--- src/rtl/axi4_lite_rd_arbiter.sv ---
// Round-robin arbiter sharing one AXI4-Lite AR/R channel pair between IFU and LSU.
// One read outstanding at a time; grant is registered (no combinational IDLE grant).
//
// state | meaning
// IDLE  | no transaction; arbitrate pending requests, all handshakes low
// ADDR  | owner's address presented on the bus AR channel
// DATA  | waiting for the bus R beat to be taken by the owner
module axi4_lite_rd_arbiter #(
  parameter int ADDR_WIDTH = 32,
  parameter int DATA_WIDTH = 32,
  parameter int RESP_WIDTH = 2
) (
  input  logic                  iClock,
  input  logic                  iReset,
  input  logic                  iIfuArValid,
  output logic                  oIfuArReady,
  input  logic [ADDR_WIDTH-1:0] iIfuArAddr,
  output logic                  oIfuRValid,
  input  logic                  iIfuRReady,
  output logic [DATA_WIDTH-1:0] oIfuRData,
  output logic [RESP_WIDTH-1:0] oIfuRResp,
  input  logic                  iLsuArValid,
  output logic                  oLsuArReady,
  input  logic [ADDR_WIDTH-1:0] iLsuArAddr,
  output logic                  oLsuRValid,
  input  logic                  iLsuRReady,
  output logic [DATA_WIDTH-1:0] oLsuRData,
  output logic [RESP_WIDTH-1:0] oLsuRResp,
  output logic                  oAxiArValid,
  input  logic                  iAxiArReady,
  output logic [ADDR_WIDTH-1:0] oAxiArAddr,
  input  logic                  iAxiRValid,
  output logic                  oAxiRReady,
  input  logic [DATA_WIDTH-1:0] iAxiRData,
  input  logic [RESP_WIDTH-1:0] iAxiRResp
);

  typedef enum logic [1:0] {
    IDLE = 2'd0,
    ADDR = 2'd1,
    DATA = 2'd2
  } state_t;

  localparam logic OWN_IFU = 1'b0;
  localparam logic OWN_LSU = 1'b1;

  state_t state_q, state_d;
  logic   owner_q, owner_d;
  logic   last_q, last_d;

  logic                  own_ar_valid;
  logic [ADDR_WIDTH-1:0] own_ar_addr;
  logic                  own_r_ready;

  always_ff @(posedge iClock) begin
    if (iReset) begin
      state_q <= IDLE;
      owner_q <= OWN_IFU;
      last_q  <= OWN_LSU;  // first tie after reset goes to IFU
    end else begin
      state_q <= state_d;
      owner_q <= owner_d;
      last_q  <= last_d;
    end
  end

  always_comb begin
    own_ar_valid = (owner_q == OWN_LSU) ? iLsuArValid : iIfuArValid;
    own_ar_addr  = (owner_q == OWN_LSU) ? iLsuArAddr  : iIfuArAddr;
    own_r_ready  = (owner_q == OWN_LSU) ? iLsuRReady  : iIfuRReady;
  end

  always_comb begin
    state_d     = state_q;
    owner_d     = owner_q;
    last_d      = last_q;
    oIfuArReady = 1'b0;
    oLsuArReady = 1'b0;
    oIfuRValid  = 1'b0;
    oLsuRValid  = 1'b0;
    oIfuRData   = '0;
    oIfuRResp   = '0;
    oLsuRData   = '0;
    oLsuRResp   = '0;
    oAxiArValid = 1'b0;
    oAxiArAddr  = '0;
    oAxiRReady  = 1'b0;

    case (state_q)
      IDLE: begin
        if (iIfuArValid && iLsuArValid) begin
          owner_d = ~last_q;
          state_d = ADDR;
        end else if (iIfuArValid) begin
          owner_d = OWN_IFU;
          state_d = ADDR;
        end else if (iLsuArValid) begin
          owner_d = OWN_LSU;
          state_d = ADDR;
        end
      end

      ADDR: begin
        // An owner that drops ArValid keeps the grant; there is no re-arbitration here.
        oAxiArValid = own_ar_valid;
        oAxiArAddr  = own_ar_addr;
        if (owner_q == OWN_LSU) oLsuArReady = iAxiArReady;
        else                    oIfuArReady = iAxiArReady;
        if (own_ar_valid && iAxiArReady) state_d = DATA;
      end

      DATA: begin
        oAxiRReady = own_r_ready;
        oIfuRData  = iAxiRData;
        oIfuRResp  = iAxiRResp;
        oLsuRData  = iAxiRData;
        oLsuRResp  = iAxiRResp;
        if (owner_q == OWN_LSU) oLsuRValid = iAxiRValid;
        else                    oIfuRValid = iAxiRValid;
        if (iAxiRValid && own_r_ready) begin
          state_d = IDLE;
          last_d  = owner_q;
        end
      end

      default: state_d = IDLE;
    endcase
  end

endmodule

--- config.mk ---
export PLATFORM = asap7
export DESIGN_NAME = axi4_lite_rd_arbiter
export DESIGN_NICKNAME = d
export VERILOG_FILES = /design/src/rtl/axi4_lite_rd_arbiter.sv
export SDC_FILE = /design/constraint.sdc
export NUM_CORES = 1
export LEC_CHECK = 0
export BUFFER_PORTS_ARGS = -buffer_cell BUFx2_ASAP7_75t_R
export CAP_MARGIN = 20
export CORE_MARGIN = 1
export CORE_UTILIZATION = 34
export CORNER = TC
export DETAILED_ROUTE_END_ITERATION = 8
export HOLD_SLACK_MARGIN = 12.0
export PLACE_DENSITY = 0.84
export SKIP_LAST_GASP = 1
export SLEW_MARGIN = 20
export SYNTH_ARGS = -nofsm -noshare
export SYNTH_HDL_FRONTEND = slang
export SYNTH_SLANG_ARGS = --single-unit
--- constraint.sdc ---
# times in ps, capacitances in fF
create_clock -name iClock -period 201 [get_ports iClock]
set_clock_uncertainty 10 [all_clocks]
set_input_delay 10.05 -clock iClock [delete_from_list [all_inputs] [get_ports iClock]]
set_output_delay 10.05 -clock iClock [all_outputs]
set_load 0.5 [all_outputs]
# --- Word-level counts from Yosys, hierarchy flattened ---
# Index checks and enable logic that the tools add are counted.
totals:
  rom_bits: 0
  latchBits: 0
  mem_count: 0
  mem_bits_rw: 0
  out_inout_bits: 106
  reg_bits: 4
  input_bits: 106
classes:
  magnitude_cmp: 0
  mul: 0
  mux: 25
  n_reduce_logical: 8
  n_eq_ne: 5
  shifts: 0
  addsub: 0
  bitwise: 1
  div_mod_pow: 0
op_table:
  columns: ["operator", "n"]
  rows:
  - ["two-way mux 32 bit", 3]
  - ["two-way mux 1 bit", 15]
  - ["two-way mux 2 bit", 6]
  - ["case mux 2 bit (3 select lines)", 1]
  - ["inequality test 2 bit, second input constant", 2]
  - ["inequality test 4 bit, second input constant", 1]
  - ["AND reduction 2 bit", 2]
  - ["logical AND 1 bit", 3]
  - ["AND reduction 3 bit", 1]
  - ["nonzero test 3 bit", 1]
  - ["equality test 2 x 1 -> 1 bit, second input constant", 1]
  - ["equality test 2 bit, second input constant", 1]
  - ["zero test 2 bit", 1]
  - ["inverter 1 bit", 1]

# --- Longest topological paths before layout ---
# Gate-level depths: netlist of run 1.
depth:
  depth_word: 4
  depth_mapped: 5
  depth_no_buf: 4

# --- Worst setup path after synthesis of run 1 ---
# No wires, ideal clock.
synth_timing:
  path_type: "register to output"
  from: "register state_q[0]"
  to: "output port oLsuRData[0]"
  stages_incl_launch_ff: 5
  arrival_ps: 177.5
  required_ps: 181.0
  n_path_buf: 3
  slack_ps: 3.5
  cell_sequence: "DFFHQNx1 > BUFx3 > BUFx3 > AND3x1 > BUFx2"
synth_via:
  elab_chain_len: 2
synth_lines:
  columns: ["item", "line", "text"]
  rows:
  - ["start: declaration", "47", "state_t state_q, state_d;"]
  - ["start signal: assignment", "61", "state_q <= state_d;"]
  - ["equality test 2 bit", null, null]
  - ["two-way mux 32 bit", null, null]
  - ["end: declaration", "27", "output logic [DATA_WIDTH-1:0] oLsuRData,"]
# Every way passes these cells.

# --- Worst setup path in the final report of run 1 ---
layout_timing:
  from: "register owner_q"
  to: "output port oAxiArAddr[28]"
layout_via:
  elab_chain_len: 2
layout_lines:
  columns: ["item", "line", "text"]
  rows:
  - ["start: declaration", "48", "logic owner_q, owner_d;"]
  - ["start signal: assignment", "62", "owner_q <= owner_d;"]
  - ["two-way mux 32 bit", "69", "own_ar_addr = (owner_q == OWN_LSU) ? iLsuArAddr : iIfuArAddr;"]
  - ["two-way mux 32 bit", "89", "case (state_q)"]
  - ["end: declaration", "31", "output logic [ADDR_WIDTH-1:0] oAxiArAddr,"]
# Every way passes these cells.

==> results of run 1 <==
-- state kept, by name (all words and copies together) (netlist names) --
| name | flops |
|---|---|
| state_q | 2 |
| last_q | 1 |
| owner_q | 1 |
-- worst max-delay path, cell delays in order, from the launching register on --
cell and delay, ps:
DFFHQNx1 63, BUFx6f 30, BUFx12f 20, AND2x4 17, AO21x1 21, AND2x2 19, BUFx3 17
-- what timing repair did --
action	4_1_cts	5_1_grt
endpoints found under the setup margin	107	110
hold buffers	4	0
setup buffers	10	9
gates resized for setup	96	63
hold endpoints to repair	3	0
pin swaps	30	23
cloned	6	0
-- placed cells by master (no fill, tap or decap) --
| cell type | Yosys | routed |
|---|---|---|
| AND3x4 | 0 | 10 |
| DFFHQNx2 | 0 | 1 |
| AOI21x1 | 2 | 2 |
| AND2x2 | 68 | 57 |
| DFFHQNx1 | 4 | 3 |
| OA21x2 | 3 | 3 |
| AND3x1 | 42 | 32 |
| INVx1 | 2 | 2 |
| BUFx12f | 0 | 4 |
| BUFx6f | 2 | 37 |
| INVx5 | 1 | 1 |
| OR3x2 | 1 | 1 |
| INVx3 | 0 | 1 |
| BUFx2 | 43 | 142 |
| NAND2x1 | 1 | 1 |
| AND4x1 | 1 | 1 |
| AO21x1 | 33 | 33 |
| AO21x2 | 2 | 2 |
| OA211x2 | 1 | 1 |
| NOR2x2 | 1 | 1 |
| NOR2x1 | 1 | 1 |
| AND2x4 | 1 | 12 |
| BUFx3 | 4 | 67 |
-- power groups by stage --
stage / Sequential (mW) / Clock, mW / Combinational, mW
floorplan: 0.0283 / 0 / 0.100
global placement: 0.0286 / 0 / 0.166
detailed placement: 0.0287 / 0 / 0.168
CTS: 0.0280 / 0.0259 / 0.203
global route: 0.0281 / 0.0274 / 0.220
finish: 0.0280 / 0.0254 / 0.212
-- per-stage QoR --
stage / hold WS [ps] / std cells / TNS, ps / setup slack [ps]
after floorplan: 14.4 / 217 / 0 / 3.49
after global placement: 32.9 / 444 / -48.1 / -3.50
after detailed placement: 32.9 / 444 / -96.3 / -6.48
after CTS: 13.3 / 467 / -3486 / -41.0
after global routing: 15.7 / 469 / -3873 / -51.8
final: 14.7 / 469 / -3078 / -42.8
-- cell type report --
class,count,area (um^2),share of cell area
multi-input combinational,157,15.8,0.382
clock buffer,3,0.219,0.00527
timing repair buffer,247,22.4,0.540
inverter,4,0.262,0.00632
tap,54,1.57,0.0379
sequential,4,1.18,0.0284
-- cells by family after synthesis --
logic type	after synthesis
buf+inv	56
compound gates	41
flops	4
simple gates	116
-- final timing paths --
path / from / end / slack, ps / cells after the start
setup / recovery: owner_q / oAxiArAddr[28] / -43 / 6
hold / removal: iReset / owner_q / 15 / 4
setup reg to reg: state_q[1] / last_q / -11 / 6
hold reg to reg: last_q / last_q / 69 / 2
-- per-layer routing --
| metal | track usage | up-vias |
|---|---|---|
| M5 | 0.0457 | 0 |
| M4 | 0.0931 | 64 |
| M1 | - | 1078 |
| M6 | 0 | 0 |
| M2 | 0.196 | 1307 |
| M7 | 0 | - |
| M3 | 0.198 | 275 |
==> impl_metrics.toml, run 1 <==
[outcome]
violations = "negative setup slack"
status = "finished, violations left"

[floorplanning]
io_pins = 212
rows = 27
coreArea_um2 = 55.1
initial_utilization = 0.355
fp.dieW_um = 9.59
die_h_um = 9.59
die-area_um2 = 91.9

[pwr]
swShare = 0.323
clkPwrFrac = 0.096
p_comb_frac = 0.799
p_int_mw = 0.179
p_leak_nw = 55.9
seqPwrFrac = 0.106
fin_total_pwr_mw = 0.265
p_per_area_mw_per_mm2 = 6380
switchingPower_mw = 0.0857
ir_drop_uv = 1940

[placement]
place_area_um2 = 33.9
gp_congestion = 0.621
portBuffers = 211
dp_hpwl_um = 709

[global_routing]
overflow = 0
grt.total_usage = 0.108
grt_start_max_net_pins = 29
grt_pass1_wl_um = 1260
grt_pass1_vias = 2707

[clocking]
cts_max_path_buffers = 2
cts_tree = "built"
clk_latency_ps = 35
clock-sinks = 4
h-tree-depth = 1
clk_pin_slew_ps = 10
cts_buffers = 3
cts_root_buf = "BUFx2"

[synthesis]
yosys.cell_types.count = 21
synth_xor_area_frac = 0
synth_fa_ha_area_frac = 0
synth_ff_type = "DFFHQNx1"
syn_nets = 323
ys_ff_latch = 4
ys_seq_area_frac = 0.0596
syn_avg_cell_area_um2 = 0.0902
synth-simple-area-share = 0.526
yosysTopAreaCell = "AND2x2"
synth-compound-area-share = 0.191
netlist_area_um2 = 19.6
postSynthCellCount = 217
ys_top_cells_by_area = "AND2x2 30%, AND3x1 19%, BUFx2 16%"
yosysMostFrequentCell = "AND2x2"
synth_top_area_share = 0.304
synthTopCellsByCount = "68 x AND2x2, 43 x BUFx2, 42 x AND3x1"
synth_comb_area_leader = "simple AND/OR/NAND/NOR gates"
yosys_warnings = 1
async_reset_ff_frac = 0

[finish]
antennaDiodeCount = 0
drive_gt1_frac = 0.819
fin_nets = 523
utilization = 0.753
area_delta_synth_final_pct = 112
fill_cells = 270
fin_area_um2 = 41.5

[timing]
slew_violations = 0
fmax_mhz = 4100
setup_viol = 110
slew_headroom = 0.871
fin_ws_ps = -42.8
period_share = 1.21
final_hold_viol_count = 0
min_period_ps = 244
worstMarginPinSlew_ps = 41.4
rsz0062_at_grt = "yes"

[critical_path]
worstPathMaxFanout = 5
crit_required_ps = 181
arrival_ps = 224
crit_type = "flop to output port"
startpoint_type = "flop"
critPathCaptureType = "output port"

[job]
drv_cap = 0

[detailed_routing]
postRouteAntennaNets = 0
vias = 2724
post_drt_wl_per_cell_um = 1.90
dr.pass1.iters = 4
via_per_inst = 5.81
wl_m2_um = 285
m4_length_um = 197
routed_wl_um = 889
topRoutingLayerUsed = "M5"
route.m3.wl_um = 345
post-route-drc-count = 0
first_iter_violations = 49

[min_path]
hp-class = "input port to flop"
Note: power is estimated with default switching activity, not from simulation.
==> run 2, diff against run 1 <==
Settings changed: ABC_AREA from default to 1, CELL_PAD_IN_SITES_DETAIL_PLACEMENT from default to 0, CELL_PAD_IN_SITES_GLOBAL_PLACEMENT from default to 1, CORE_UTILIZATION 34 to 19, PLACE_DENSITY 0.84 to default, PLACE_DENSITY_LB_ADDON from default to 0.1.
==> impl_metrics.toml, run 2 <==
[critical_path]
crit_path_frequent_cell = "OA21x2"
worstPathMaxFanout = 18
critPathCaptureType = "output port"
rr_startpoint = "state_q[0]"
crit_chain = "INVx6 -> NOR2x2 -> BUFx6f -> OA21x2 -> OA21x2 -> BUFx2"
crit_type = "flop to output port"
crit_family = "flip-flops"
worst-path-buf-inv = 3
crit_required_ps = 181
arrival_ps = 221
startpoint = "state_q[1]"
startpoint_type = "flop"
crit_path_top_delay_cell = "DFFHQNx1"
max_stage_delay_ps = 68

[placement]
portBuffers = 211
gp_congestion = 0.545
place_area_um2 = 33.2
dp_hpwl_um = 680

[finish]
antennaDiodeCount = 0
final_common_cell = "BUFx2"
reg.largest.list = "state_q (2), last_q (1), owner_q (1)"
largest_reg_flops = 2
area_delta_synth_final_pct = 97.9
fin_nets = 495
largest-register = "state_q"
drive_gt1_frac = 0.827
layout_common_cells = "218 x BUFx2, 64 x OA21x2, 36 x AND3x1"
fin_area_um2 = 36.3

[detailed_routing]
via_per_inst = 5.53
post_drt_wl_per_cell_um = 1.82
routed_wl_um = 836
vias = 2537
dr.pass1.iters = 2
post-route-drc-count = 0
postRouteAntennaNets = 0
first_iter_violations = 24

[outcome]
violations = "negative setup slack"
status = "finished, violations left"

[clocking]
clock-sinks = 4
clk_pin_slew_ps = 10
cts_tree = "built"
cts_buffers = 3
h-tree-depth = 1
cts_root_buf = "BUFx2"
clk_latency_ps = 34
cts_max_path_buffers = 2

[timing]
slew_violations = 0
setup_viol = 109
hold_slack_ps = 17.2
period_share = 1.20
slew_headroom = 0.843
fin_ws_ps = -39.9
fmax_mhz = 4150
final_hold_viol_count = 0
min_period_ps = 241
worstMarginPinSlew_ps = 50.1
rsz0062_at_grt = "yes"

[synthesis]
postSynthCellCount = 193
ys_top_cells_by_area = "OA21x2 36%, BUFx2 19%, AND3x1 18%"
synth_ff_type = "DFFHQNx1"
synthTopCellsByCount = "64 x OA21x2, 47 x BUFx2, 37 x AND3x1"
netlist_area_um2 = 18.4
yosysMostFrequentCell = "OA21x2"
synth_top_area_share = 0.356
yosys_warnings = 1
syn_nets = 299
yosysTopAreaCell = "OA21x2"
ys_ff_latch = 4
async_reset_ff_frac = 0
yosys.cell_types.count = 19
ys_seq_area_frac = 0.0635
syn_avg_cell_area_um2 = 0.0951

[job]
drv_cap = 0

[floorplanning]
initial_utilization = 0.193
die_h_um = 11.8
die-area_um2 = 140
io_pins = 212
fp.dieW_um = 11.8
rows = 36
coreArea_um2 = 95.0

[global_routing]
grt_pass1_vias = 2661
grt_pass1_wl_um = 1230
grt.total_usage = 0.0673
grt_start_max_net_pins = 35
overflow = 0

[min_path]
min_from = "iAxiRValid"
hp-class = "input port to flop"

[pwr]
switchingPower_mw = 0.0806
p_leak_nw = 42.0
clkPwrFrac = 0.101
ir_drop_uv = 1290
swShare = 0.336
p_int_mw = 0.159
p_comb_frac = 0.784
p_per_area_mw_per_mm2 = 6600
seqPwrFrac = 0.115
[run 2: cell type report]
cell class / instances / area, um^2
inverters: 9 / 0.525
flip-flops and latches: 4 / 1.17
fillers: 517 / 58.7
multi-input cells: 128 / 12.9
well taps: 72 / 2.10
clock buffers: 3 / 0.219
repair buffers: 243 / 19.4
[run 2: worst register-to-register path: cells and delay by family (launching register included)]
| family | cells | stage delay, ps |
|---|---|---|
| DFF | 1 | 62 |
| and+or+nand+nor | 3 | 51 |
| buffers and inverters | 3 | 61 |
| AOI/OAI and AO/OA | 1 | 8 |
[run 2: repair_timing]
item                                    4_1_cts  5_1_grt
pin swaps                                     6        6
cloned                                        4        0
endpoints found under the setup margin      108      110
hold buffers                                  7        0
resized for setup                            20        5
setup buffers                                 7        2
hold endpoints to repair                      4        0
[run 2: path summary, 6_finish.rpt]
kind,to,slack [ps],depth (start not counted)
setup / recovery,oAxiArAddr[4],-40,6
hold / removal,state_q[1],17,5
setup reg to reg,last_q,-5,7
hold reg to reg,last_q,44,1
[run 2: logic make-up after synthesis]
group	synth area share
buffers and inverters	0.252
flip-flops	0.0635
AND/OR/NAND/NOR	0.273
AO/OA/AOI/OAI	0.411
[run 2: per-layer routing]
metal	GRT usage	share of wire	wire length, um	vias up
M5	0.0572	0.16	130	0
M1	-	-	-	1019
M3	0.118	0.37	306	241
M2	0.127	0.33	279	1168
M6	0	0	0	0
M7	0	0	0	-
M4	0.0343	0.14	119	109
[run 2: through the flow]
step	setup WS (ps)	instances	utilization	TNS (ps)	total power [mW]
after floorplan	7.81	193	-	0	0.127
after global placement	-7.51	436	0.349	-72.4	0.197
after detailed placement	-5.75	436	0.349	-87.1	0.197
after CTS	-40.4	457	0.378	-3608	0.240
after global routing	-49.9	459	0.382	-4410	0.252
final	-39.9	459	0.382	-3503	0.240
[run 2: power groups by stage]
stage	combinational (mW)	sequential [mW]	clock (mW)
finish	0.188	0.0277	0.0242
global route	0.198	0.0278	0.0263
CTS	0.188	0.0277	0.0245
detailed placement	0.168	0.0281	0
global placement	0.169	0.0281	0
floorplan	0.100	0.0269	0
==> run 3, diff against run 2 <==
Clock period 201 ps to 230 ps, I/O delays scaled along.
==> impl_metrics.toml, run 3 (synthesis gave the netlist of run 2 again) <==
[critical_path]
startpoint = "state_q[1]"
r2r-end = "last_q"
worst-r2r-cell-count = 8
startpoint_type = "flop"
crit_path_top_delay_cell = "DFFHQNx1"
crit_required_ps = 209
rr_startpoint = "state_q[0]"
arrival_ps = 221
critPathCaptureType = "output port"
worst-path-buf-inv = 3
crit_type = "flop to output port"
max_stage_delay_ps = 67
crit_path_frequent_cell = "OA21x2"
rrSetupSlack_ps = 8
crit_family = "flip-flops"
worstPathMaxFanout = 18
crit_chain = "INVx6 -> NOR2x2 -> BUFx6f -> OA21x2 -> OA21x2 -> BUFx2"

[timing]
fin_setup_tns_ps = -582
fin_ws_ps = -12.2
slew_violations = 0
worstMarginPinSlew_ps = 49.2
fmax_mhz = 4130
setup_viol = 98
final_hold_viol_count = 0
period_share = 1.05
slew_headroom = 0.846
rsz0062_at_grt = "yes"
min_period_ps = 242

[clocking]
clock-sinks = 4
h-tree-depth = 1
clk_latency_ps = 34
cts_tree = "built"
cts_root_buf = "BUFx2"
cts_max_path_buffers = 2
clk_pin_slew_ps = 10
cts_buffers = 3

[placement]
post-place-ws_ps = 14.7
dp_cells = 432
portBuffers = 211
gp_congestion = 0.539
dp_hpwl_um = 686

[floorplanning]
fp.dieW_um = 11.8
rows = 36
die-area_um2 = 140
coreArea_um2 = 95.0
die_h_um = 11.8
initial_utilization = 0.193
io_pins = 212

[global_routing]
grt_pass1_vias = 2523
grt.total_usage = 0.0656
grt_start_max_net_pins = 35
grt_pass1_wl_um = 1180
overflow = 0

[finish]
antennaDiodeCount = 0
reg.largest.list = "state_q (2), last_q (1), owner_q (1)"
fin_nets = 494
utilization = 0.385
layout_common_cells = "218 x BUFx2, 64 x OA21x2, 33 x AND3x1"
drive_gt1_frac = 0.839
fin_cells = 458
largest_reg_flops = 2
largest-register = "state_q"
area_delta_synth_final_pct = 99.2
final_common_cell = "BUFx2"

[detailed_routing]
post_drt_wl_per_cell_um = 1.84
m4_length_um = 141
post-route-drc-count = 0
first_iter_violations = 28
via_per_inst = 5.52
routed_wl_um = 843
route.m3.wl_um = 306
postRouteAntennaNets = 0
vias = 2529
dr.pass1.iters = 2
wl_m2_um = 269

[job]
drv_cap = 0

[min_path]
hold_end = "state_q[0]"
whs_path_depth = 4
min_from = "iLsuArValid"
hp-class = "input port to flop"

[outcome]
violations = "negative setup slack"
status = "finished, violations left"

[pwr]
fin_total_pwr_mw = 0.210
p_leak_nw = 42.4
p_per_area_mw_per_mm2 = 5740
ir_drop_uv = 1400
## run 3: cell types whose count changed in the layout (fill, tap and decap cells not counted), moves of 2 or more
cell / change
AND3x4: +3
BUFx6f: +3
AND3x1: -3
BUFx3: -2
## run 3: worst min-delay path: cells and delay by family
family,cells,cell delay [ps]
AO/OA/AOI/OAI,2,34
buffers and inverters,2,26
## run 3: worst max path at each step
stage	slack [ps]	to	cells past startpoint
3_5_place_dp	15	oIfuRData[27]	3
2_1_floorplan	35	oAxiArAddr[30]	6
4_1_cts	-14	oAxiArAddr[30]	6
3_3_place_gp	15	oLsuRData[27]	3
6_report	-12	oAxiArAddr[21]	6
5_1_grt	-21	oAxiArAddr[30]	6
## run 3: what timing repair did
action,in CTS,in global routing
setup buffers,5,7
gates cloned,2,3
setup endpoints to repair,105,107
gates resized for setup,10,23
endpoints found under the hold margin,4,0
hold buffers,6,0
pin swaps,1,5
## run 3: power by group
group / internal, mW / switching (mW) / total (mW)
registers: 0.0227 / 0.00163 / 0.0243
logic: 0.102 / 0.0616 / 0.164
clock network: 0.0131 / 0.00843 / 0.0215
## run 3: routing by layer
metal | vias to the layer above | part of all wire | track usage
M1 | 1017 | - | -
M3 | 241 | 0.36 | 0.110
M2 | 1165 | 0.32 | 0.122
M6 | 0 | 0 | 0
M5 | 0 | 0.15 | 0.0548
M7 | - | 0 | 0
M4 | 106 | 0.17 | 0.0425
## run 3: through the flow
step / instance area, um^2 / hold WS, ps
final: 36.6 / 15.4
after global routing: 36.6 / 17.0
after CTS: 34.4 / 14.3
after detailed placement: 32.7 / 22.7
after global placement: 32.7 / 23.4
after floorplan: 18.4 / -3.79
## run 3: area by class of cell
type / count / area, um^2
multi-input cells: 128 / 13.3
repair buffers: 242 / 19.2
fillers: 521 / 58.4
clock buffers: 3 / 0.219
well taps: 72 / 2.10
inverters: 9 / 0.539
flip-flops and latches: 4 / 1.18
